`src/rtl/regfile_dumper.sv`:
```
// rtl/regfile_dumper.sv - streams the register file out as little-endian bytes over valid/ready
// Optional leading 0xA5 header byte when REGDUMP_HEADER_EN is defined.
module regfile_dumper #(
    parameter int DATA_WIDTH = 32,
    parameter int NUM_REGS   = 32
) (
    input  logic                  clk,
    input  logic                  i_rst_n,
    input  logic                  i_start,
    output logic                  o_busy,
    output logic                  o_done,
    output logic [4:0]            o_raddr,
    input  logic [DATA_WIDTH-1:0] i_rdata,
    output logic [7:0]            o_tx_data,
    output logic                  o_tx_valid,
    input  logic                  i_tx_ready
);
    localparam int BYTES = DATA_WIDTH / 8;
    localparam int BW    = (BYTES > 1) ? $clog2(BYTES) : 1;
    localparam logic [BW-1:0] LAST_BYTE = BW'(BYTES - 1);
    localparam logic [4:0]    LAST_REG  = 5'(NUM_REGS - 1);

    typedef enum logic [2:0] {
        S_IDLE,
        S_HEADER,
        S_LOAD,
        S_SEND,
        S_DONE
    } state_t;

    state_t                state_q;
    logic [4:0]            reg_idx_q;
    logic [BW-1:0]         byte_idx_q;
    logic [DATA_WIDTH-1:0] shift_q;
    logic                  busy_q;
    logic                  done_q;
    logic [4:0]            raddr_q;
    logic                  valid_q;

    always_ff @(posedge clk) begin
        if (!i_rst_n) begin
            state_q    <= S_IDLE;
            reg_idx_q  <= '0;
            byte_idx_q <= '0;
            shift_q    <= '0;
            busy_q     <= 1'b0;
            done_q     <= 1'b0;
            raddr_q    <= '0;
            valid_q    <= 1'b0;
        end else begin
            done_q <= 1'b0;
            case (state_q)
                S_IDLE: begin
                    if (i_start) begin
                        busy_q    <= 1'b1;
                        reg_idx_q <= '0;
                        raddr_q   <= '0;
`ifdef REGDUMP_HEADER_EN
                        // The header byte rides in the shift register so the tx path is shared.
                        shift_q   <= DATA_WIDTH'(8'hA5);
                        valid_q   <= 1'b1;
                        state_q   <= S_HEADER;
`else
                        state_q   <= S_LOAD;
`endif
                    end
                end
                S_HEADER: begin
                    if (i_tx_ready) begin
                        valid_q <= 1'b0;
                        state_q <= S_LOAD;
                    end
                end
                S_LOAD: begin
                    shift_q    <= i_rdata;
                    byte_idx_q <= '0;
                    valid_q    <= 1'b1;
                    state_q    <= S_SEND;
                end
                S_SEND: begin
                    if (i_tx_ready) begin
                        shift_q    <= shift_q >> 8;
                        byte_idx_q <= byte_idx_q + 1'b1;
                        if (byte_idx_q == LAST_BYTE) begin
                            valid_q <= 1'b0;
                            if (reg_idx_q < LAST_REG) begin
                                reg_idx_q <= reg_idx_q + 5'd1;
                                raddr_q   <= reg_idx_q + 5'd1;
                                state_q   <= S_LOAD;
                            end else begin
                                done_q  <= 1'b1;
                                state_q <= S_DONE;
                            end
                        end
                    end
                end
                S_DONE: begin
                    busy_q  <= 1'b0;
                    raddr_q <= '0;
                    state_q <= S_IDLE;
                end
                default: begin
                    busy_q  <= 1'b0;
                    valid_q <= 1'b0;
                    raddr_q <= '0;
                    state_q <= S_IDLE;
                end
            endcase
        end
    end

    assign o_busy     = busy_q;
    assign o_done     = done_q;
    assign o_raddr    = raddr_q;
    assign o_tx_valid = valid_q;
    assign o_tx_data  = shift_q[7:0];
endmodule

```
`config.mk`:
```
export PLATFORM = ihp-sg13g2
export DESIGN_NAME = regfile_dumper
export DESIGN_NICKNAME = d
export VERILOG_FILES = /design/src/rtl/regfile_dumper.sv
export SDC_FILE = /design/constraint.sdc
export NUM_CORES = 1
export LEC_CHECK = 0
export ABC_CLOCK_PERIOD_IN_PS = 2700
export BUFFER_PORTS_ARGS = -buffer_cell sg13g2_buf_4
export CAP_MARGIN = 5
export CELL_PAD_IN_SITES_DETAIL_PLACEMENT = 2
export CELL_PAD_IN_SITES_GLOBAL_PLACEMENT = 2
export CORE_MARGIN = 22
export CORE_UTILIZATION = 40
export DETAILED_ROUTE_END_ITERATION = 12
export PLACE_DENSITY_LB_ADDON = 0.08
export REMOVE_ABC_BUFFERS = 1
export SYNTH_ARGS = -nofsm -noshare
export SYNTH_HDL_FRONTEND = slang
export SYNTH_SLANG_ARGS = --single-unit
export TNS_END_PERCENT = 50
```
`constraint.sdc`:
```
create_clock -name clk -period 2.7 [get_ports clk]
set_clock_uncertainty 0.15 [all_clocks]
set_input_delay 0.54 -clock clk [delete_from_list [all_inputs] [get_ports clk]]
set_output_delay 0.54 -clock clk [all_outputs]
set_load 0.02 [all_outputs]
```
==> results of run 1 <==
worst max-delay path: cells and delay by family, from the launching register on:
family                 cells  cell delay (ps)
buffers and inverters      3              600
AND/OR/NAND/NOR            3              340
flip-flops                 1              230
multiplexers               1              180
routing by layer:
metal | share of wire | up-vias | track usage
Metal1 | - | 1143 | -
Metal2 | 0.57 | 949 | 0.158
Metal3 | 0.43 | 6 | 0.0870
Metal4 | 0.0011 | 0 | 0
Metal5 | 0 | - | 0
Yosys cell counts (all sizes together):
cell / n
a21o: 1
a21oi: 15
a221oi: 2
a22oi: 9
and2: 1
and3: 3
and4: 1
buf: 23
dfrbpq: 50
inv: 2
mux2: 25
nand2: 10
nand2b: 6
nand3: 8
nand3b: 1
nor2: 72
nor2b: 4
nor3: 27
o21ai: 3
or2: 2
or3: 5
tiehi: 1
xnor2: 2
xor2: 2
kinds of logic after synthesis:
logic type,after synthesis,synth area share
flip-flops,50,0.526
AO/OA/AOI/OAI,30,0.0650
other,1,0.00156
XOR/XNOR,4,0.0125
buffers and inverters,25,0.0444
AND/OR/NAND/NOR,140,0.253
multiplexers,25,0.0975
registers in the layout (all words and copies together) (netlist names):
signal / flops
shift_q: 32
o_raddr: 5
reg_idx_q: 5
state_q: 3
byte_idx_q: 2
o_busy: 1
o_done: 1
o_tx_valid: 1
metrics by stage:
step	hold WS, ps	util	total power [W]
detailed placement	137	0.502	0.00126
floorplan	140	-	0.00118
global route	171	0.516	0.00161
finish	147	0.516	0.00155
global placement	125	0.502	0.00126
CTS	153	0.516	0.00156
layout make-up:
| cell class | count | area, sq um |
|---|---|---|
| repair buffers | 72 | 894 |
| tie cells | 50 | 363 |
| fillers | 732 | 5510 |
| clock inverters | 6 | 32.7 |
| inverters | 2 | 10.9 |
| flip-flops and latches | 50 | 2450 |
| clock buffers | 9 | 131 |
| multi-input cells | 199 | 1990 |
worst paths after layout:
path              depth (start not counted)           to  slack, ps       start
setup / recovery                          7  shift_q[19]       1060  state_q[0]
hold / removal                            2       o_busy        150      o_busy
setup reg to reg                          7  shift_q[19]       1060  state_q[0]
hold reg to reg                           2       o_busy        150      o_busy
report_power, final:
part	total, W	internal (W)	switching [W]
logic	0.000175	0.0000835	0.0000910
clock network	0.000300	0.000130	0.000170
registers	0.00107	0.00106	0.0000174
==> results.md, run 1 <==
- Status: finished clean
- Via/cell ratio: roughly 5.4
- Metal4 wire length: 11 microns
- WS Path Type: reg -> reg
- Final TNS setup: 0 ps
- Yosys reg bits: 50
- Max Root-Sink Buffers: 2
- Die X: ~150 microns
- DIE AREA: 23100 sq um
- Worst slew margin: 0.862
- CTS clk-pin slew, worst paths: 50 ps
- Synth area leader: dfrbpq_1
- Synthesis warning total: 1
- DP Area: approximately 5700 sq um
- Max-cap violations: 0
- Mapped Area: ~4700 sq um
- Most frequent cells in the layout: 71 x nor2_1, 60 x buf_4, 50 x dfrbpq_1, 50 x tiehi, 27 x nor3_1
- Post_cts resized: 0
- Post-detail-place hpwl: roughly 7600 microns
- Slew @ Worst Pin: 347 ps
- Hold buffers post-CTS: 0
- DRT Metal2 WL: 5520 microns
- Remaining DRCs: 0
- Design area: 5870 sq um
- Top cells by area, synth: dfrbpq_1 53%, nor2_1 11%, mux2_1 9.7%
- Worst VDD drop: 1.85 mV
- RSZ-0062 raised after global routing: no
- Placed Cells: 373
- Post-DRT Antenna Nets: 0
- Post-DR wirelength/cell: 24.8 microns
- WL final: 9630 microns
- Pin count of the biggest net entering global routing: 9
- Pre-CTS setup slack: 896 ps
- Row cnt: 28
- P_leak: 363 nW
- TritonCTS buffer count: 9
- Required time of the critical path: 2650 ps
- Antenna diode count: 0
- Crit Path Max Fanout: 8
- Fin. Hold Viols: 0
- Crit path cell chain: buf_1 -> nand3b_1 -> buf_1 -> buf_1 -> mux2_1 -> nor2_1 -> nor3_1
- Largest stage delay, worst path: 230 ps
- Initial Utilization: 0.409
- GP Congestion: 0.514
- Top cell type's share of synthesized area: 0.526
- WP data arrival: 1590 ps
- Die H: 152 microns
- CP startpoint kind: flop
- Final #Nets: 420
- Crit path max-delay cell type: dfrbpq_1
- # Post-CTS Setup Buffers: 0
- Critical Path Sink Type: flop
- Share of layout cells above drive strength 1: 0.168
- H-tree depth: 3
- CTS root buffer: buf_4
- Avg Inst Size Synth: 16.9 sq um
- Worst skew pair latency: 240 ps
- Period minus WS final: 1640 ps
- Pwr Density: 264 nW/um^2
- Commonest non-fill, non-tap cell in the layout: nor2_1
- Area grow syn2layout: 26.2%
- Fin crit share: 0.609
- Total GRT Usage: 0.0590
- Hold Path Class: reg -> reg
- Pins Over Slew Limit: 0
- Clock Sinks: 50
- Routed vias: between 2000 and 2500
- First DRT Iteration DRCs: 82
- Drt first pass iters: 4
- First-pass GRT wire length: 15700 microns
- Buffers on Ports: 51
- Core footprint: 11400 sq um
- Register area share after synthesis: 0.526
- Fmax: 0.608 GHz
- Mapped Cells: 275
- Most frequent CP cell: buf_1
- Grt total ovfl: 0
- Worst setup margin: 1060 ps
- DR WL Metal3: 4100 microns
- Num tapcells: 0
- Vias in the first global route: 2363
- Post-route insts no fill: 388
- Initial antenna violation count: 0
- Final Setup Violations: 0
- Unique masters post-synth: 30
- CTS tree: built
- Boundary pin count: 52
- Max-fanout violation count: 0
Note: power is estimated with default switching activity, not from simulation.
==> inputs of run 2 (changes only) <==
--- a/config.mk
+++ b/config.mk
@@ -5,13 +5,13 @@
 export SDC_FILE = /design/constraint.sdc
 export NUM_CORES = 1
 export LEC_CHECK = 0
-export ABC_CLOCK_PERIOD_IN_PS = 2700
+export ABC_CLOCK_PERIOD_IN_PS = 1650
 export BUFFER_PORTS_ARGS = -buffer_cell sg13g2_buf_4
 export CAP_MARGIN = 5
 export CELL_PAD_IN_SITES_DETAIL_PLACEMENT = 2
 export CELL_PAD_IN_SITES_GLOBAL_PLACEMENT = 2
 export CORE_MARGIN = 22
-export CORE_UTILIZATION = 40
+export CORE_UTILIZATION = 37
 export DETAILED_ROUTE_END_ITERATION = 12
 export PLACE_DENSITY_LB_ADDON = 0.08
 export REMOVE_ABC_BUFFERS = 1
==> constraint.sdc (replaced) <==
create_clock -name clk -period 1.65 [get_ports clk]
set_clock_uncertainty 0.15 [all_clocks]
set_input_delay 0.33 -clock clk [delete_from_list [all_inputs] [get_ports clk]]
set_output_delay 0.33 -clock clk [all_outputs]
set_load 0.02 [all_outputs]
==> run 2 against run 1 <==
Effect of this change: global-route usage fell by 0.15 points; hold slack worse by 34 ps; combinational power up 62%; sequential share of layout area shrank 0.29 points.
==> results.md, run 2 (synthesis results as in run 1) <==
- Antenna diode count: 0
- Combinational power share: 0.112
- Largest stage delay, worst path: 250 ps
- Most frequent cells in the layout: 71 x nor2_1, 60 x buf_4, 50 x dfrbpq_1, 50 x tiehi, 27 x nor3_1
- Fmax: 0.736 GHz
- Max Root-Sink Buffers: 2
- Clock Sinks: 50
- WL final: 9630 microns
- Final #Nets: 425
- Routed vias: 2061
- DIE AREA: 24400 sq um
- Final Setup Violations: 0
- Placed Cells: 378
- Initial antenna violation count: 0
- WS Path Type: reg -> reg
- Worst skew pair latency: 240 ps
- Crit Path Max Fanout: 7
- Fin crit share: 0.824
- Die X: 156 microns
- Reg power frac: 0.690
- Via/cell ratio: 5.24
- GP Congestion: 0.486
- Pins Over Slew Limit: 0
- Fin. Hold Viols: 0
- # Post-CTS Setup Buffers: 0
- Total GRT Usage: 0.0575
- Remaining DRCs: 0
- Hold Path Class: in -> reg
- Num tapcells: 0
- Drt first pass iters: 4
- Core footprint: approximately 12000 sq um
- Switch Pwr: about 0.00046 W
- Share of layout cells above drive strength 1: 0.173
- WP data arrival: 1340 ps
- Row cnt: 29
- Net Sw Frac: 0.181
- Area grow syn2layout: 27.1%
- Min Hold Slack: 113 ps
- Max FFs per register: 32
- Hold buffers post-CTS: 0
- P_leak: 415 nW
- Boundary pin count: 52
- Register area: 2450 sq um
- Period minus WS final: 1360 ps
- First-pass GRT wire length: 15500 microns
- Post-DRT Antenna Nets: 0
- Largest reg by FF count: shift_q
- Crit path cell chain: buf_1 -> and4_1 -> nor2b_2 -> a21oi_1 -> a221oi_1 -> nor2_1
- Pin count of the biggest net entering global routing: 9
- Crit path max-delay cell type: dfrbpq_1
- P_int: slightly above 0.002 W
- Grt total ovfl: 0
- TritonCTS buffer count: 9
- Critical Path Sink Type: flop
- Worst slew margin: 0.898
- Max-cap violations: 0
- Pwr Density: 429 nW/um^2
- Worst VDD drop: 3.87 mV
- Post-route insts no fill: 393
- Status: finished clean
- Vias in the first global route: 2376
- Post-DR wirelength/cell: 24.5 microns
- Initial Utilization: 0.380
- Die H: roughly 160 microns
- Commonest non-fill, non-tap cell in the layout: nor2_1
- CTS root buffer: buf_4
- Required time of the critical path: 1630 ps
- Clock Power Share: 0.198
- Multi-input logic area: 1990 sq um
- H-tree depth: 3
- CTS clk-pin slew, worst paths: 50 ps
- Buffers on Ports: 51
- Max-fanout violation count: 0
- CTS tree: built
- First DRT Iteration DRCs: 88
- Slew @ Worst Pin: 255 ps
- Post_cts resized: 0
- CP startpoint kind: flop
- RSZ-0062 raised after global routing: no
- Post-detail-place hpwl: 7590 microns
- Filler cells: 799
run 2: cell types whose count changed in the layout (fill, tap and decap cells not counted):
| cell | previous run | this run |
|---|---|---|
| buf_1 | 20 | 22 |
| buf_2 | 1 | 4 |
run 2: critical path: cells and delay by family (launching register included):
kind            cells  cell delay [ps]
buf+inv             1              120
flops               1              250
simple gates        3              420
compound gates      2              310
run 2: worst paths after layout:
check | cells after the start | slack, ps | end | startpoint
setup / recovery | 6 | 290 | reg_idx_q[2] | state_q[0]
setup reg to reg | 6 | 290 | reg_idx_q[2] | state_q[0]
hold reg to reg | 2 | 140 | o_busy | o_busy
hold / removal | 3 | 110 | o_tx_valid | i_rst_n
run 2: power by group through the flow:
stage / clock network (W) / registers [W] / logic (W)
2_1_floorplan: 0 / 0.00178 / 0.000146
3_3_place_gp: 0 / 0.00178 / 0.000280
3_5_place_dp: 0 / 0.00178 / 0.000287
4_1_cts: 0.000530 / 0.00175 / 0.000288
5_1_grt: 0.000579 / 0.00176 / 0.000319
6_report: 0.000502 / 0.00175 / 0.000284
run 2: area by class of cell:
cell class,instances,area share
clock inverters,6,0.00552
flip-flops and latches,50,0.414
multi-input cells,199,0.337
inverters,2,0.00184
tie cells,50,0.0614
repair buffers,77,0.158
clock buffers,9,0.0221
run 2: metal layers:
layer | GRT usage | wire length (microns) | up-vias
Metal1 | - | - | 1152
Metal2 | 0.156 | 5580 | 901
Metal3 | 0.0829 | 4020 | 8
Metal4 | 0 | 35 | 0
Metal5 | 0 | 0 | -
run 2: per-stage QoR:
stage                     setup TNS (ps)  cell area, sq um  power (W)   util  worst slack (ps)
after floorplan                    -6410              4810    0.00193      -              -223
after global placement                 0              5750    0.00206  0.469               296
after detailed placement               0              5750    0.00206  0.469               230
after CTS                              0              5910    0.00257  0.482               258
after global routing                   0              5910    0.00265  0.482               179
final                                  0              5910    0.00254  0.482               291
==> inputs of run 3 (changes only) <==
--- a/config.mk
+++ b/config.mk
@@ -5,13 +5,13 @@
 export SDC_FILE = /design/constraint.sdc
 export NUM_CORES = 1
 export LEC_CHECK = 0
-export ABC_CLOCK_PERIOD_IN_PS = 1650
+export ABC_CLOCK_PERIOD_IN_PS = 1150
 export BUFFER_PORTS_ARGS = -buffer_cell sg13g2_buf_4
 export CAP_MARGIN = 5
 export CELL_PAD_IN_SITES_DETAIL_PLACEMENT = 2
 export CELL_PAD_IN_SITES_GLOBAL_PLACEMENT = 2
 export CORE_MARGIN = 22
-export CORE_UTILIZATION = 37
+export CORE_UTILIZATION = 33
 export DETAILED_ROUTE_END_ITERATION = 12
 export PLACE_DENSITY_LB_ADDON = 0.08
 export REMOVE_ABC_BUFFERS = 1
==> constraint.sdc (replaced) <==
create_clock -name clk -period 1.15 [get_ports clk]
set_clock_uncertainty 0.15 [all_clocks]
set_input_delay 0.23 -clock clk [delete_from_list [all_inputs] [get_ports clk]]
set_output_delay 0.23 -clock clk [all_outputs]
set_load 0.02 [all_outputs]
==> run 3 against run 2 <==
Effect of this change: utilization shrank 1.5 points; highest routed layer unchanged; register-to-register slack lost 350 ps; via count increased by 6.0%; first-iteration DRC count shrank 45%; clock-buffer cell count stayed put; total power is 46% higher; largest cell class unchanged; non-clock buffer count increased by 42; the flow now finishes with violations (setup timing); design area rose by 9.7%.
==> results.md, run 3 (synthesis results as in run 1) <==
- Fin crit share: 1.05
- Share of layout cells above drive strength 1: 0.255
- Hold Path Class: in -> reg
- Commonest non-fill, non-tap cell in the layout: nor2_1
- CTS root buffer: buf_4
- Worst setup margin: -62.1 ps
- Crit path max-delay cell type: dfrbpq_2
- Fin. Hold Viols: 0
- P_leak: between 400 and 500 nW
- Slew @ Worst Pin: 192 ps
- Status: finished, violations left
- Fin util: 0.467
- Routed vias: 2185
- GP Congestion: 0.497
- Initial antenna violation count: 0
- Fmax: 0.825 GHz
- Core footprint: 13900 sq um
- Total GRT Usage: 0.0549
- CP startpoint kind: flop
- Period minus WS final: approximately 1200 ps
- Pwr Density: 573 nW/um^2
- Register area: ~2500 sq um
- Worst skew pair latency: 240 ps
- DIE AREA: around 26000 sq um
- Vias in the first global route: between 2000 and 2500
- Required time of the critical path: around 1100 ps
- Final #Nets: 467
- WS Path Type: reg -> reg
- TritonCTS buffer count: 9
- Post-detail-place hpwl: 8050 microns
- CTS tree: built
- Worst slew margin: 0.923
- Max FFs per register: 32
- Crit path cell chain: and4_1 -> nor2b_2 -> buf_2 -> buf_1 -> nand2b_2 -> a21oi_2
- Grt total ovfl: 0
- H-tree depth: 3
- First DRT Iteration DRCs: 48
- Crit Path Max Fanout: 6
- First-pass GRT wire length: 16300 microns
- Worst VDD drop: 7.14 mV
- Clock Sinks: 50
- WP data arrival: 1170 ps
- CTS clk-pin slew, worst paths: 50 ps
- Area grow syn2layout: 39.4%
- Die H: ~160 microns
- Critical Path Sink Type: flop
- Row cnt: 31
- Largest stage delay, worst path: 210 ps
- Final Setup Violations: 20
- Min Hold Slack: 14.9 ps
- Die X: 163 microns
- Multi-input logic area: 2060 sq um
- RSZ-0062 raised after global routing: yes
- Buffers on Ports: 51
- Most frequent cells in the layout: 71 x nor2_1, 66 x buf_4, 50 x tiehi
- Initial Utilization: 0.335
- Max Root-Sink Buffers: 2
- Filler cells: 911
- Remaining DRCs: 0
- Drt first pass iters: 3
- Boundary pin count: 52
- Antenna diode count: 0
- Post-DRT Antenna Nets: 0
- Violated checks: setup timing
- Max-cap violations: 0
- WL final: 10600 microns
- Via/cell ratio: approximately 5.0
- Largest reg by FF count: shift_q
- Pins Over Slew Limit: 0
- Post-DR wirelength/cell: 24.3 microns
- Pin count of the biggest net entering global routing: 9
- Max-fanout violation count: 0
- Num tapcells: 0
[run 3: changes by cell type in the layout (fill, tap and decap cells not counted), sizes merged]
cell,delta
buf,+41
dlygate4sd3,+1
[run 3: repair_timing]
item,CTS,global route
pin swaps,6,13
endpoints found under the setup margin,45,45
resized for setup,9,24
hold buffers,0,1
hold endpoints to repair,0,2
setup buffers,2,11
[run 3: final timing paths]
kind	slack (ps)	to	cells past startpoint	start
worst max register to register	-60	o_raddr[0]	6	state_q[0]
worst max-delay path	-60	o_raddr[0]	6	state_q[0]
worst min-delay path	10	o_tx_valid	3	i_rst_n
worst min register to register	140	o_busy	2	o_busy
[run 3: cell type report]
cell class	instances	area share
Multi-Input combinational cell	199	0.318
Tie cell	50	0.0559
Clock buffer	9	0.0201
Inverter	2	0.00168
Timing Repair Buffer	119	0.220
Sequential cell	50	0.379
Clock inverter	6	0.00503
[run 3: layer usage]
metal,GRT usage,part of all wire,wire length [microns],vias to the layer above
Metal5,0,0,0,-
Metal4,0,0.0033,35,0
Metal3,0.0844,0.41,4340,7
Metal2,0.142,0.59,6180,938
Metal1,-,-,-,1240
[run 3: metrics by stage]
step	instances	total power, W	TNS [ps]	cell area (sq um)	setup slack [ps]
final	435	0.00372	-416	6490	-62.1
after global routing	435	0.00388	-2980	6490	-141
after CTS	423	0.00374	-670	6260	-59.1
after detailed placement	406	0.00300	-3920	6050	-136
after global placement	406	0.00299	-1090	6050	-99.1
after floorplan	301	0.00277	-23530	4810	-723
[run 3: power by group]
group	internal (W)	switching, W
registers	0.00248	0.0000374
logic	0.000256	0.000228
clock network	0.000305	0.000412
total	0.00304	0.000678
[run 3: critical path, delay by kind of cell (launching register included)]
kind | cells | cell delay [ps]
AND/OR/NAND/NOR | 3 | 440
flip-flops | 1 | 210
buffers and inverters | 2 | 200
AO/OA/AOI/OAI | 1 | 70
